[src/rtl/phase_diff_slicer.sv]
// Phase-difference slicer: integrates wrapped angle deltas over one symbol and slices to a bit + erasure.
// Optional freq_est output (acc at each symbol end) enabled by defining PHASE_DIFF_FREQ_EST_EN.
module phase_diff_slicer #(
  parameter int SPS    = 20,
  parameter int ACC_W  = 16,
  parameter int THRESH = 40
) (
  input  logic             clk,
  input  logic             rst_n,
  input  logic [8:0]       angle_in,
  input  logic             angle_valid,
  input  logic             clear,
  output logic             bit_out,
  output logic             bit_erasure,
  output logic             bit_valid,
  input  logic             bit_ready,
  output logic             overrun
`ifdef PHASE_DIFF_FREQ_EST_EN
  , output logic signed [ACC_W-1:0] freq_est
`endif
);

  // Sum width covers both the 10-bit delta and the accumulator, plus headroom for one add.
  localparam int SUM_W = ((ACC_W > 10) ? ACC_W : 10) + 2;
  localparam logic signed [SUM_W-1:0] SAT_MAX  = SUM_W'((32'sd1 <<< (ACC_W - 1)) - 32'sd1);
  localparam logic signed [SUM_W-1:0] THRESH_S = SUM_W'(THRESH);
  localparam logic [7:0]              LAST_CNT = 8'(SPS - 1);

  typedef enum logic [0:0] {
    IDLE = 1'b0,
    RUN  = 1'b1
  } state_t;

  state_t                   state_r;
  logic [8:0]               prev_r;
  logic signed [ACC_W-1:0]  acc_r;
  logic [7:0]               cnt_r;

  logic [8:0]               a_s;
  logic signed [9:0]        raw_s;
  logic signed [9:0]        d_s;
  logic signed [SUM_W-1:0]  sum_s;
  logic signed [ACC_W-1:0]  acc_next_s;
  logic signed [SUM_W-1:0]  acc_ext_s;
  logic signed [SUM_W-1:0]  mag_s;
  logic                     sym_end_s;

  // Normalise the angle, wrap the delta into [-180,179] and form the saturated running sum.
  always_comb begin
    a_s        = 9'd0;
    raw_s      = 10'sd0;
    d_s        = 10'sd0;
    sum_s      = {SUM_W{1'b0}};
    acc_next_s = {ACC_W{1'b0}};
    acc_ext_s  = {SUM_W{1'b0}};
    mag_s      = {SUM_W{1'b0}};
    if (angle_in >= 9'd360) begin
      a_s = angle_in - 9'd360;
    end else begin
      a_s = angle_in;
    end
    raw_s = $signed({1'b0, a_s}) - $signed({1'b0, prev_r});
    if (raw_s > 10'sd179) begin
      d_s = raw_s - 10'sd360;
    end else if (raw_s < -10'sd180) begin
      d_s = raw_s + 10'sd360;
    end else begin
      d_s = raw_s;
    end
    sum_s = SUM_W'(acc_r) + SUM_W'(d_s);
    if (sum_s > SAT_MAX) begin
      acc_next_s = ACC_W'(SAT_MAX);
    end else if (sum_s < -SAT_MAX) begin
      acc_next_s = ACC_W'(-SAT_MAX);
    end else begin
      acc_next_s = ACC_W'(sum_s);
    end
    acc_ext_s = SUM_W'(acc_next_s);
    if (acc_ext_s[SUM_W-1]) begin
      mag_s = -acc_ext_s;
    end else begin
      mag_s = acc_ext_s;
    end
  end

  assign sym_end_s = (state_r == RUN) && angle_valid && (cnt_r == LAST_CNT);

  // Seed/integrate FSM with the bit handshake; clear outranks any same-cycle sample.
  always_ff @(posedge clk or negedge rst_n) begin
    if (!rst_n) begin
      state_r     <= IDLE;
      prev_r      <= 9'd0;
      acc_r       <= {ACC_W{1'b0}};
      cnt_r       <= 8'd0;
      bit_out     <= 1'b0;
      bit_erasure <= 1'b0;
      bit_valid   <= 1'b0;
      overrun     <= 1'b0;
    end else if (clear) begin
      state_r   <= IDLE;
      acc_r     <= {ACC_W{1'b0}};
      cnt_r     <= 8'd0;
      bit_valid <= 1'b0;
      overrun   <= 1'b0;
    end else begin
      if (bit_valid && bit_ready) begin
        bit_valid <= 1'b0;
      end
      if (angle_valid) begin
        prev_r <= a_s;
        case (state_r)
          IDLE: begin
            state_r <= RUN;
          end
          RUN: begin
            if (sym_end_s) begin
              acc_r       <= {ACC_W{1'b0}};
              cnt_r       <= 8'd0;
              bit_out     <= ~acc_next_s[ACC_W-1];
              bit_erasure <= (mag_s < THRESH_S);
              bit_valid   <= 1'b1;
              if (bit_valid && !bit_ready) begin
                overrun <= 1'b1;
              end
            end else begin
              acc_r <= acc_next_s;
              cnt_r <= cnt_r + 8'd1;
            end
          end
          default: begin
            state_r <= IDLE;
          end
        endcase
      end
    end
  end

`ifdef PHASE_DIFF_FREQ_EST_EN
  // Frequency estimate follows every symbol end, untouched by clear or the handshake.
  always_ff @(posedge clk or negedge rst_n) begin
    if (!rst_n) begin
      freq_est <= {ACC_W{1'b0}};
    end else if (sym_end_s && !clear) begin
      freq_est <= acc_next_s;
    end
  end
`endif

endmodule

[config.mk]
export PLATFORM = ihp-sg13g2
export DESIGN_NAME = phase_diff_slicer
export DESIGN_NICKNAME = d
export VERILOG_FILES = /design/src/rtl/phase_diff_slicer.sv
export SDC_FILE = /design/constraint.sdc
export NUM_CORES = 1
export LEC_CHECK = 0
export BUFFER_PORTS_ARGS = -buffer_cell sg13g2_buf_1
export CAP_MARGIN = 20
export CELL_PAD_IN_SITES_DETAIL_PLACEMENT = 0
export CELL_PAD_IN_SITES_GLOBAL_PLACEMENT = 1
export CORE_AREA = 22 22 150 153
export CTS_CLUSTER_DIAMETER = 80
export DETAILED_ROUTE_END_ITERATION = 8
export DIE_AREA = 0 0 172 175
export GPL_TIMING_DRIVEN = 0
export MAX_ROUTING_LAYER = Metal4
export PLACE_DENSITY_LB_ADDON = 0.1
export SYNTH_ARGS = -nofsm -noshare
export SYNTH_HDL_FRONTEND = slang
export SYNTH_SLANG_ARGS = --single-unit
[constraint.sdc]
create_clock -name clk -period 7.15 [get_ports clk]
set_input_delay 0.3575 -clock clk [delete_from_list [all_inputs] [get_ports clk]]
set_output_delay 0.3575 -clock clk [all_outputs]
set_load 0.03 [all_outputs]
==> impl_metrics.tcl, run 1 <==
set metrics [dict create \
    crit_arrival_ps 4340 \
    cts_tree "done" \
    coreArea_um2 16400 \
    ctsHoldBuffers 0 \
    synth_area_um2 8440 \
    grt_pass1_wl_mm 29.2 \
    nNetsFinal 771 \
    intPower_uw 671 \
    pwr-share-clk_pct 8.7 \
    ctsRootBufferMaster "buf_4" \
    fin_crit_sh_pct 59.6 \
    drv_fanout 0 \
    clockBufferDepth 2 \
    wl_per_cell_um 23.2 \
    required_ps 7230 \
    routed_wl_mm 17.6 \
    rows 34 \
    cellLeakagePower_uw 0.501 \
    avgSynthCellArea_um2 12.0 \
    ys_top_cells_by_area "dfrbpq_1 (22%), a21oi_1 (7.2%), o21ai_1 (6.2%), nor2_1 (5.8%), nand2_1 (5.7%)" \
    taps 0 \
    power_frac_comb_pct 63.5 \
    hp-class "flip-flop to flip-flop" \
    drt-initial-drc-count 228 \
    drc 0 \
    synth-main-ff-cell "dfrbpq_1" \
    timing.critical_path.fanout_max 8 \
    grt-ovfl-total 0 \
    postRouteAntennaNets 0 \
    postCtsSetupBuffers 0 \
    p_switching_uw 499 \
    die_area_um2 30100 \
    netlist_instances 705 \
    r2r_slack_ps 2980 \
    wl_metal2_mm 9.02 \
    n_antenna_cell 0 \
    ys_seq_area_share_pct 22.1 \
    timing.max_cap.violations 0 \
    die_x_um 172 \
    portBuffers 15 \
    syn-num-nets 719 \
    power_uw 1170 \
    drv_slew 0 \
    route.metal3.wl_mm 8.01 \
    worst_path_max_delay_cell "nor4_2" \
    cp-end-kind "flip-flop" \
    dpl_cell_area_um2 8730 \
    p_per_area_nw_per_um2 132 \
    startpoint_type "input pin" \
    area_growth_pct 5.20 \
    numCtsBuffers 9 \
    vdd_drop_max_uv 3020 \
    grt_max_degree 9 \
    vias 5013 \
    hpwl_mm 14.3 \
    route.metal4.wl_um 561 \
    p_seq_share_pct 27.8 \
    ys_types 36 \
    tightest_slew_ps 421 \
    clkTransAtPathRegs_ps 40 \
    start_util_pct 51.4 \
    gr-usage-all-layers_pct 11.3 \
    synth_top_cell_area_share_pct 22.1 \
    drive_gt1_share_pct 5.28 \
    rsz0062_at_grt "false" \
    ios 18 \
    firstDrtPassIters 4 \
    mostFrequentLayoutCell "buf_1" \
    htree_levels 3 \
    worstSetupPathType "input pin to flip-flop" \
    hold_viol_final 0 \
    clock_sink_count 38 \
    clk_latency_ps 230 \
    layout_common_cells "buf_1 (80), nor2_1 (67), a21oi_1 (67)" \
    maxSlewHeadroom_pct 83.2 \
    clock_skew_ps 4.19 \
    max_stage_delay_ps 380 \
    min_period_ps 4260 \
    status "finished, final reports clean" \
    finish.instance_area_um2 8880 \
    ys_ff_latch 38 \
    cts_resized 0 \
    place_congestion 0.604 \
    die_y_um 175 \
    p_sw_share_pct 42.6 \
    fin_util_pct 54.1 \
    vias_per_cell 6.62 \
    yosys_warnings 1 \
    fill_cells 1003 \
    setup_viol 0 \
    fmax_mhz 234 \
    grt_antenna_before_repair 0 \
    tns_ps 0 \
    grt_pass1_vias 5072 \
    synth_area_leader_cell "dfrbpq_1" \
]
worst max-delay path: cells and delay by family:
family | cells | cell delay [ps]
muxes | 1 | 140
AOI/OAI and AO/OA | 9 | 1430
buffers and inverters | 6 | 620
and+or+nand+nor | 11 | 1780
worst paths after layout:
path,start,cells after the start,end
max,angle_in[8],27,bit_erasure$_DFFE_PN0P_
min,bit_out$_DFFE_PN0P_,2,bit_out$_DFFE_PN0P_
max reg2reg,prev_r[0]$_DFFE_PN0P_,30,bit_erasure$_DFFE_PN0P_
min reg2reg,bit_out$_DFFE_PN0P_,2,bit_out$_DFFE_PN0P_
max in group asynchronous,rst_n,4,cnt_r[2]$_DFFE_PN0P_
min in group asynchronous,rst_n,2,cnt_r[4]$_DFFE_PN0P_
layer usage:
layer	vias up	share of wire [%]	track usage (%)
Metal5	-	0	-
Metal2	2287	51	19.9
Metal1	2612	-	-
Metal3	114	46	13.4
Metal4	0	3.2	0
through the flow:
step	hold slack, ps	setup WS [ps]	std cells
after floorplan	273	3400	705
after global placement	271	2850	720
after detailed placement	295	2700	746
after CTS	311	2940	757
after global routing	336	2480	757
final	308	2890	757
sequential cells by signal, summed over array words and instances, names as in the netlist:
name         cells
bit_out          1
acc_r           16
bit_erasure      1
bit_valid        1
overrun          1
prev_r           9
state_r          1
cnt_r            8
layout make-up:
class / count / area, um2 / area share, %
flip-flops and latches: 38 / 1860 / 21.0
clock buffers: 9 / 131 / 1.47
plain buffers: 56 / 521 / 5.87
clock inverters: 2 / 10.9 / 0.123
inverters: 35 / 191 / 2.15
multi-input cells: 576 / 5860 / 66.1
repair buffers: 41 / 298 / 3.35
power groups by stage:
stage,Clock [uW],Sequential [uW],Combinational [uW]
2_1_floorplan,0,327,578
5_1_grt,113,327,828
6_report,102,326,743
4_1_cts,106,325,737
3_3_place_gp,0,329,711
3_5_place_dp,0,329,732
logic make-up (layout without fill, tap and decap cells):
group	Yosys count	in the layout	synth area share [%]
xor+xnor	37	37	6.37
buf+inv	91	143	8.43
compound gates	189	189	23.4
flops	38	38	22.1
simple gates	334	334	36.3
mux	16	16	3.44
synthesized netlist by cell type (14+ instances only):
| cell | n |
|---|---|
| a21oi_1 | 67 |
| nor2_1 | 67 |
| nand2_1 | 66 |
| o21ai_1 | 58 |
| buf_1 | 39 |
| dfrbpq_1 | 38 |
| inv_1 | 35 |
| nand3_1 | 32 |
| a21o_1 | 30 |
| xnor2_1 | 29 |
| nor3_1 | 26 |
| and2_1 | 25 |
| nand2b_1 | 19 |
| a221oi_1 | 18 |
| mux2_1 | 16 |
| nand4_1 | 15 |
| nor2b_1 | 14 |
| or2_1 | 14 |
No activity file was read; power rests on OpenSTA's default activity.
==> run 2, diff against run 1 <==
- CORE_AREA: 22 22 150 153 -> 22 22 160 163
- DIE_AREA: 0 0 172 175 -> 0 0 182 185
- clock period: 7.15 -> 3.81 ns (I/O delays scaled with it)
==> impl_metrics.tcl, run 2 (synthesized netlist as in run 1, its figures left out) <==
set metrics [dict create \
    r2r_end "bit_erasure$_DFFE_PN0P_" \
    grt_pass1_vias 5222 \
    timing.critical_path.fanout_max 8 \
    cts_tree "done" \
    fill_cells 1217 \
    die_x_um 182 \
    timing.max_cap.violations 0 \
    drv_fanout 0 \
    top_regs "acc_r x16, prev_r x9, cnt_r x8" \
    status "finished, final reports clean" \
    worstSetupPathType "flip-flop to flip-flop" \
    cp-end-kind "flip-flop" \
    ctsRootBufferMaster "buf_8" \
    max_stage_delay_ps 210 \
    grt_antenna_before_repair 0 \
    area_growth_pct 17.0 \
    gr-usage-all-layers_pct 11.0 \
    clock_skew_ps 5.95 \
    fin_util_pct 51.2 \
    vias 5253 \
    maxSlewHeadroom_pct 85.8 \
    tightest_slew_ps 356 \
    postRouteAntennaNets 0 \
    clkTransAtPathRegs_ps 30 \
    min_period_ps 3770 \
    worstRegToRegCells 28 \
    place_congestion 0.582 \
    worst_path_max_delay_cell "or4_1" \
    routed_wl_mm 19.9 \
    drive_gt1_share_pct 11.9 \
    mostFrequentLayoutCell "buf_1" \
    regMostFlops "acc_r" \
    route.metal3.wl_mm 8.94 \
    ios 18 \
    start_util_pct 43.8 \
    worst_slack_ps 37.4 \
    fmax_mhz 265 \
    wl_metal2_mm 10.4 \
    ctsHoldBuffers 0 \
    dpl_worst_slack_ps -531 \
    drc 0 \
    hpwl_mm 14.9 \
    die_y_um 185 \
    nNetsFinal 849 \
    rows 37 \
    min_path_cells 4 \
    n_antenna_cell 0 \
    taps 0 \
    layout_common_cells "buf_1 (135), nand2_1 (65), nor2_1 (65)" \
    grt_max_degree 9 \
    htree_levels 3 \
    required_ps 3830 \
    hp-start "bit_ready" \
    top_layer_used "Metal4" \
    portBuffers 15 \
    firstDrtPassIters 4 \
    cellLeakagePower_uw 0.625 \
    wl_per_cell_um 23.8 \
    hp-class "input pin to flip-flop" \
    min_to "bit_valid$_DFF_PN0_" \
    timing.rr.start "prev_r[0]$_DFFE_PN0P_" \
    rsz0062_at_grt "true" \
    r2r_slack_ps 40 \
    fin_crit_sh_pct 99.0 \
    drt-initial-drc-count 284 \
    setup_viol 0 \
    crit_arrival_ps 3800 \
    clockBufferDepth 2 \
    coreArea_um2 19300 \
    grt-ovfl-total 0 \
    drv_slew 0 \
    grt_pass1_wl_mm 31.7 \
    clock_sink_count 38 \
    p_per_area_nw_per_um2 263 \
    numCtsBuffers 9 \
    hold_viol_final 0 \
    startpoint_type "flip-flop" \
    die_area_um2 33700 \
    largest_reg_flops 16 \
    vdd_drop_max_uv 5500 \
    clk_latency_ps 180 \
    vias_per_cell 6.29 \
    route.metal4.wl_um 488 \
]
run 2: per-stage QoR:
stage	cell area [um2]	hold slack (ps)	total power, uW	instances	setup TNS, ps
after global routing	9870	233	2790	835	-2130
after floorplan	8440	273	1700	705	0
after detailed placement	8730	277	2000	746	-5370
final	9870	230	2590	835	0
after CTS	9320	221	2450	789	0
after global placement	8550	271	1960	720	-2320
run 2: power by group:
part / switching [uW] / internal [uW]
Clock: 124 / 175
Sequential: 18.0 / 596
Combinational: 926 / 752
run 2: area by class of cell:
| type | instances | area (um2) | area share [%] |
|---|---|---|---|
| Buffer | 45 | 459 | 4.65 |
| Clock buffer | 9 | 212 | 2.15 |
| Clock inverter | 2 | 10.9 | 0.110 |
| Inverter | 35 | 191 | 1.93 |
| Multi-Input combinational cell | 576 | 6030 | 61.1 |
| Sequential cell | 38 | 1860 | 18.9 |
| Timing Repair Buffer | 130 | 1110 | 11.2 |
run 2: repair_timing:
item	in CTS	in global routing
pin swaps	26	51
setup buffers	35	54
gates resized for setup	22	51
setup endpoints to repair	11	13
run 2: worst max path at each step:
| stage | depth (start not counted) | start | endpoint |
|---|---|---|---|
| after floorplan | 29 | angle_in[0] | bit_erasure$_DFFE_PN0P_ |
| after global placement | 28 | angle_in[0] | bit_erasure$_DFFE_PN0P_ |
| after CTS | 30 | angle_in[7] | bit_erasure$_DFFE_PN0P_ |
| after detailed placement | 30 | angle_in[7] | bit_erasure$_DFFE_PN0P_ |
| after global routing | 27 | prev_r[0]$_DFFE_PN0P_ | bit_erasure$_DFFE_PN0P_ |
| final | 28 | prev_r[0]$_DFFE_PN0P_ | bit_erasure$_DFFE_PN0P_ |
run 2: worst max-delay path: cells and delay by family, from the launching register on:
| family | cells | cell delay (ps) |
|---|---|---|
| simple gates | 11 | 1260 |
| compound gates | 6 | 880 |
| buf+inv | 7 | 690 |
| mux | 3 | 430 |
| flops | 1 | 190 |
| xor+xnor | 1 | 170 |
run 2: layer usage:
layer,vias to the layer above,global-route usage [%]
Metal1,2776,-
Metal2,2377,19.6
Metal3,100,12.8
Metal4,0,0.137
Metal5,-,-
==> run 3, diff against run 2 <==
- REMOVE_ABC_BUFFERS: unset -> 1
==> impl_metrics.tcl, run 3 (synthesized netlist as in run 1, its figures left out) <==
set metrics [dict create \
    top_regs "acc_r x16, prev_r x9, cnt_r x8" \
    required_ps 3830 \
    largest_reg_flops 16 \
    clock_skew_ps 5.09 \
    power_uw 2490 \
    p_seq_share_pct 25.3 \
    clkTransAtPathRegs_ps 30 \
    hold_viol_final 0 \
    die_x_um 182 \
    grt_max_degree 9 \
    worst_path_max_delay_cell "or4_1" \
    taps 0 \
    htree_levels 3 \
    portBuffers 17 \
    clockBufferDepth 2 \
    gr-usage-all-layers_pct 10.8 \
    vias_per_cell 6.65 \
    crit_arrival_ps 3650 \
    n_antenna_cell 0 \
    cts_tree "done" \
    cp_cell_sequence "buf_1, nand2b_2, buf_1, a21oi_1, o21ai_1, a221oi_1, or4_1, a221oi_1, nor4_2, o21ai_1, a21oi_1, a22oi_1, mux2_1, a21o_2, a21o_2, a21o_2, a21o_1, and3_2, nor4_2, or4_1, mux2_1, nand4_1, a221oi_1" \
    route.metal4.wl_um 914 \
    path_delay_family "compound AO/OA/AOI/OAI gates" \
    r2r_slack_ps 200 \
    rows 37 \
    postRouteAntennaNets 0 \
    drv_slew 0 \
    fin_crit_sh_pct 95.2 \
    wl_per_cell_um 24.7 \
    layout_common_cells "buf_1 (133), nor2_1 (65), nand2_1 (63)" \
    grt_pass1_wl_mm 31.3 \
    cellLeakagePower_uw 0.636 \
    drv_fanout 0 \
    fill_cells 1239 \
    timing.critical_path.fanout_max 5 \
    maxSlewHeadroom_pct 87.1 \
    p_sw_share_pct 42.2 \
    fmax_mhz 276 \
    hp-class "input pin to flip-flop" \
    nNetsFinal 827 \
    start_util_pct 43.8 \
    clk_latency_ps 170 \
    timing.max_cap.violations 0 \
    grt_pass1_vias 5217 \
    worstSetupPathType "input pin to flip-flop" \
    p_per_area_nw_per_um2 262 \
    vias 5409 \
    coreArea_um2 19300 \
    intPower_uw 1440 \
    pwr-share-clk_pct 12.1 \
    mostFrequentLayoutCell "buf_1" \
    p_switching_uw 1050 \
    route.metal3.wl_mm 8.92 \
    hold_ws_ps 233 \
    ios 18 \
    wl_metal2_mm 10.2 \
    drc 0 \
    grt_antenna_before_repair 0 \
    ctsRootBufferMaster "buf_8" \
    cp-end-kind "flip-flop" \
    routed_wl_mm 20.1 \
    place_congestion 0.576 \
    min_period_ps 3630 \
    grt-ovfl-total 0 \
    power_frac_comb_pct 62.6 \
    firstDrtPassIters 5 \
    cp_num_buf_inv 2 \
    setup_viol 0 \
    vdd_drop_max_uv 4930 \
    die_area_um2 33700 \
    die_y_um 185 \
    hpwl_mm 14.3 \
    status "finished, final reports clean" \
    drive_gt1_share_pct 9.84 \
    drt-initial-drc-count 301 \
    area_growth_pct 12.7 \
    clock_sink_count 38 \
    regMostFlops "acc_r" \
    startpoint_type "input pin" \
    numCtsBuffers 9 \
    max_stage_delay_ps 250 \
    tightest_slew_ps 323 \
]
## run 3: cell count changes in the layout (fill, tap and decap cells not counted), sizes merged
cell  delta
buf     -22
## run 3: final cells by class
type                    instances  area (um2)  share of cell area [%]
clock inverters                 2        10.9                   0.114
flip-flops and latches         38        1870                    19.6
repair buffers                153        1210                    12.7
multi-input cells             576        6020                    63.3
clock buffers                   9         212                    2.23
inverters                      35         196                    2.06
## run 3: layer usage
metal	vias to the layer above	track usage (%)	share of wire, %
Metal5	-	-	0
Metal4	0	0.397	4.6
Metal3	166	12.6	44
Metal2	2525	18.8	51
Metal1	2718	-	-
## run 3: timing repair
item | 4_1_cts | 5_1_grt
pin swaps | 12 | 51
hold buffers | 0 | 0
endpoints found under the setup margin | 18 | 17
setup buffers | 44 | 61
cloned | 0 | 0
resized for setup | 13 | 45
## run 3: final timing paths
path | startpoint | to | cells past startpoint
hold reg to reg | overrun$_DFFE_PN0P_ | overrun$_DFFE_PN0P_ | 2
min in group asynchronous | rst_n | prev_r[6]$_DFFE_PN0P_ | 2
setup / recovery | angle_in[0] | bit_erasure$_DFFE_PN0P_ | 23
setup reg to reg | prev_r[0]$_DFFE_PN0P_ | bit_erasure$_DFFE_PN0P_ | 22
max in group asynchronous | rst_n | cnt_r[3]$_DFFE_PN0P_ | 5
hold / removal | bit_ready | bit_valid$_DFF_PN0_ | 4
## run 3: metrics by stage
stage                     worst slack (ps)  cell area, um2  setup TNS, ps  std cells  util (%)
after global routing                 -81.8            9510           -266        813      49.4
final                                  183            9510              0        813      49.4
after floorplan                        256            7920              0        649         -
after global placement                -927            8040          -9620        666      41.7
after CTS                             1.15            8930              0        758      46.3
after detailed placement              -833            8310          -9850        703      43.1
## run 3: power by group through the flow
| stage | sequential (uW) | clock (uW) | combinational, uW |
|---|---|---|---|
| after floorplan | 634 | 0 | 971 |
| after global placement | 646 | 0 | 1220 |
| after detailed placement | 632 | 0 | 1280 |
| after CTS | 627 | 304 | 1370 |
| after global routing | 634 | 321 | 1710 |
| final | 629 | 301 | 1560 |
## run 3: worst min-delay path: cells and delay by family
| kind | cells | cell delay (ps) |
|---|---|---|
| simple gates | 3 | 130 |
| buf+inv | 1 | 50 |
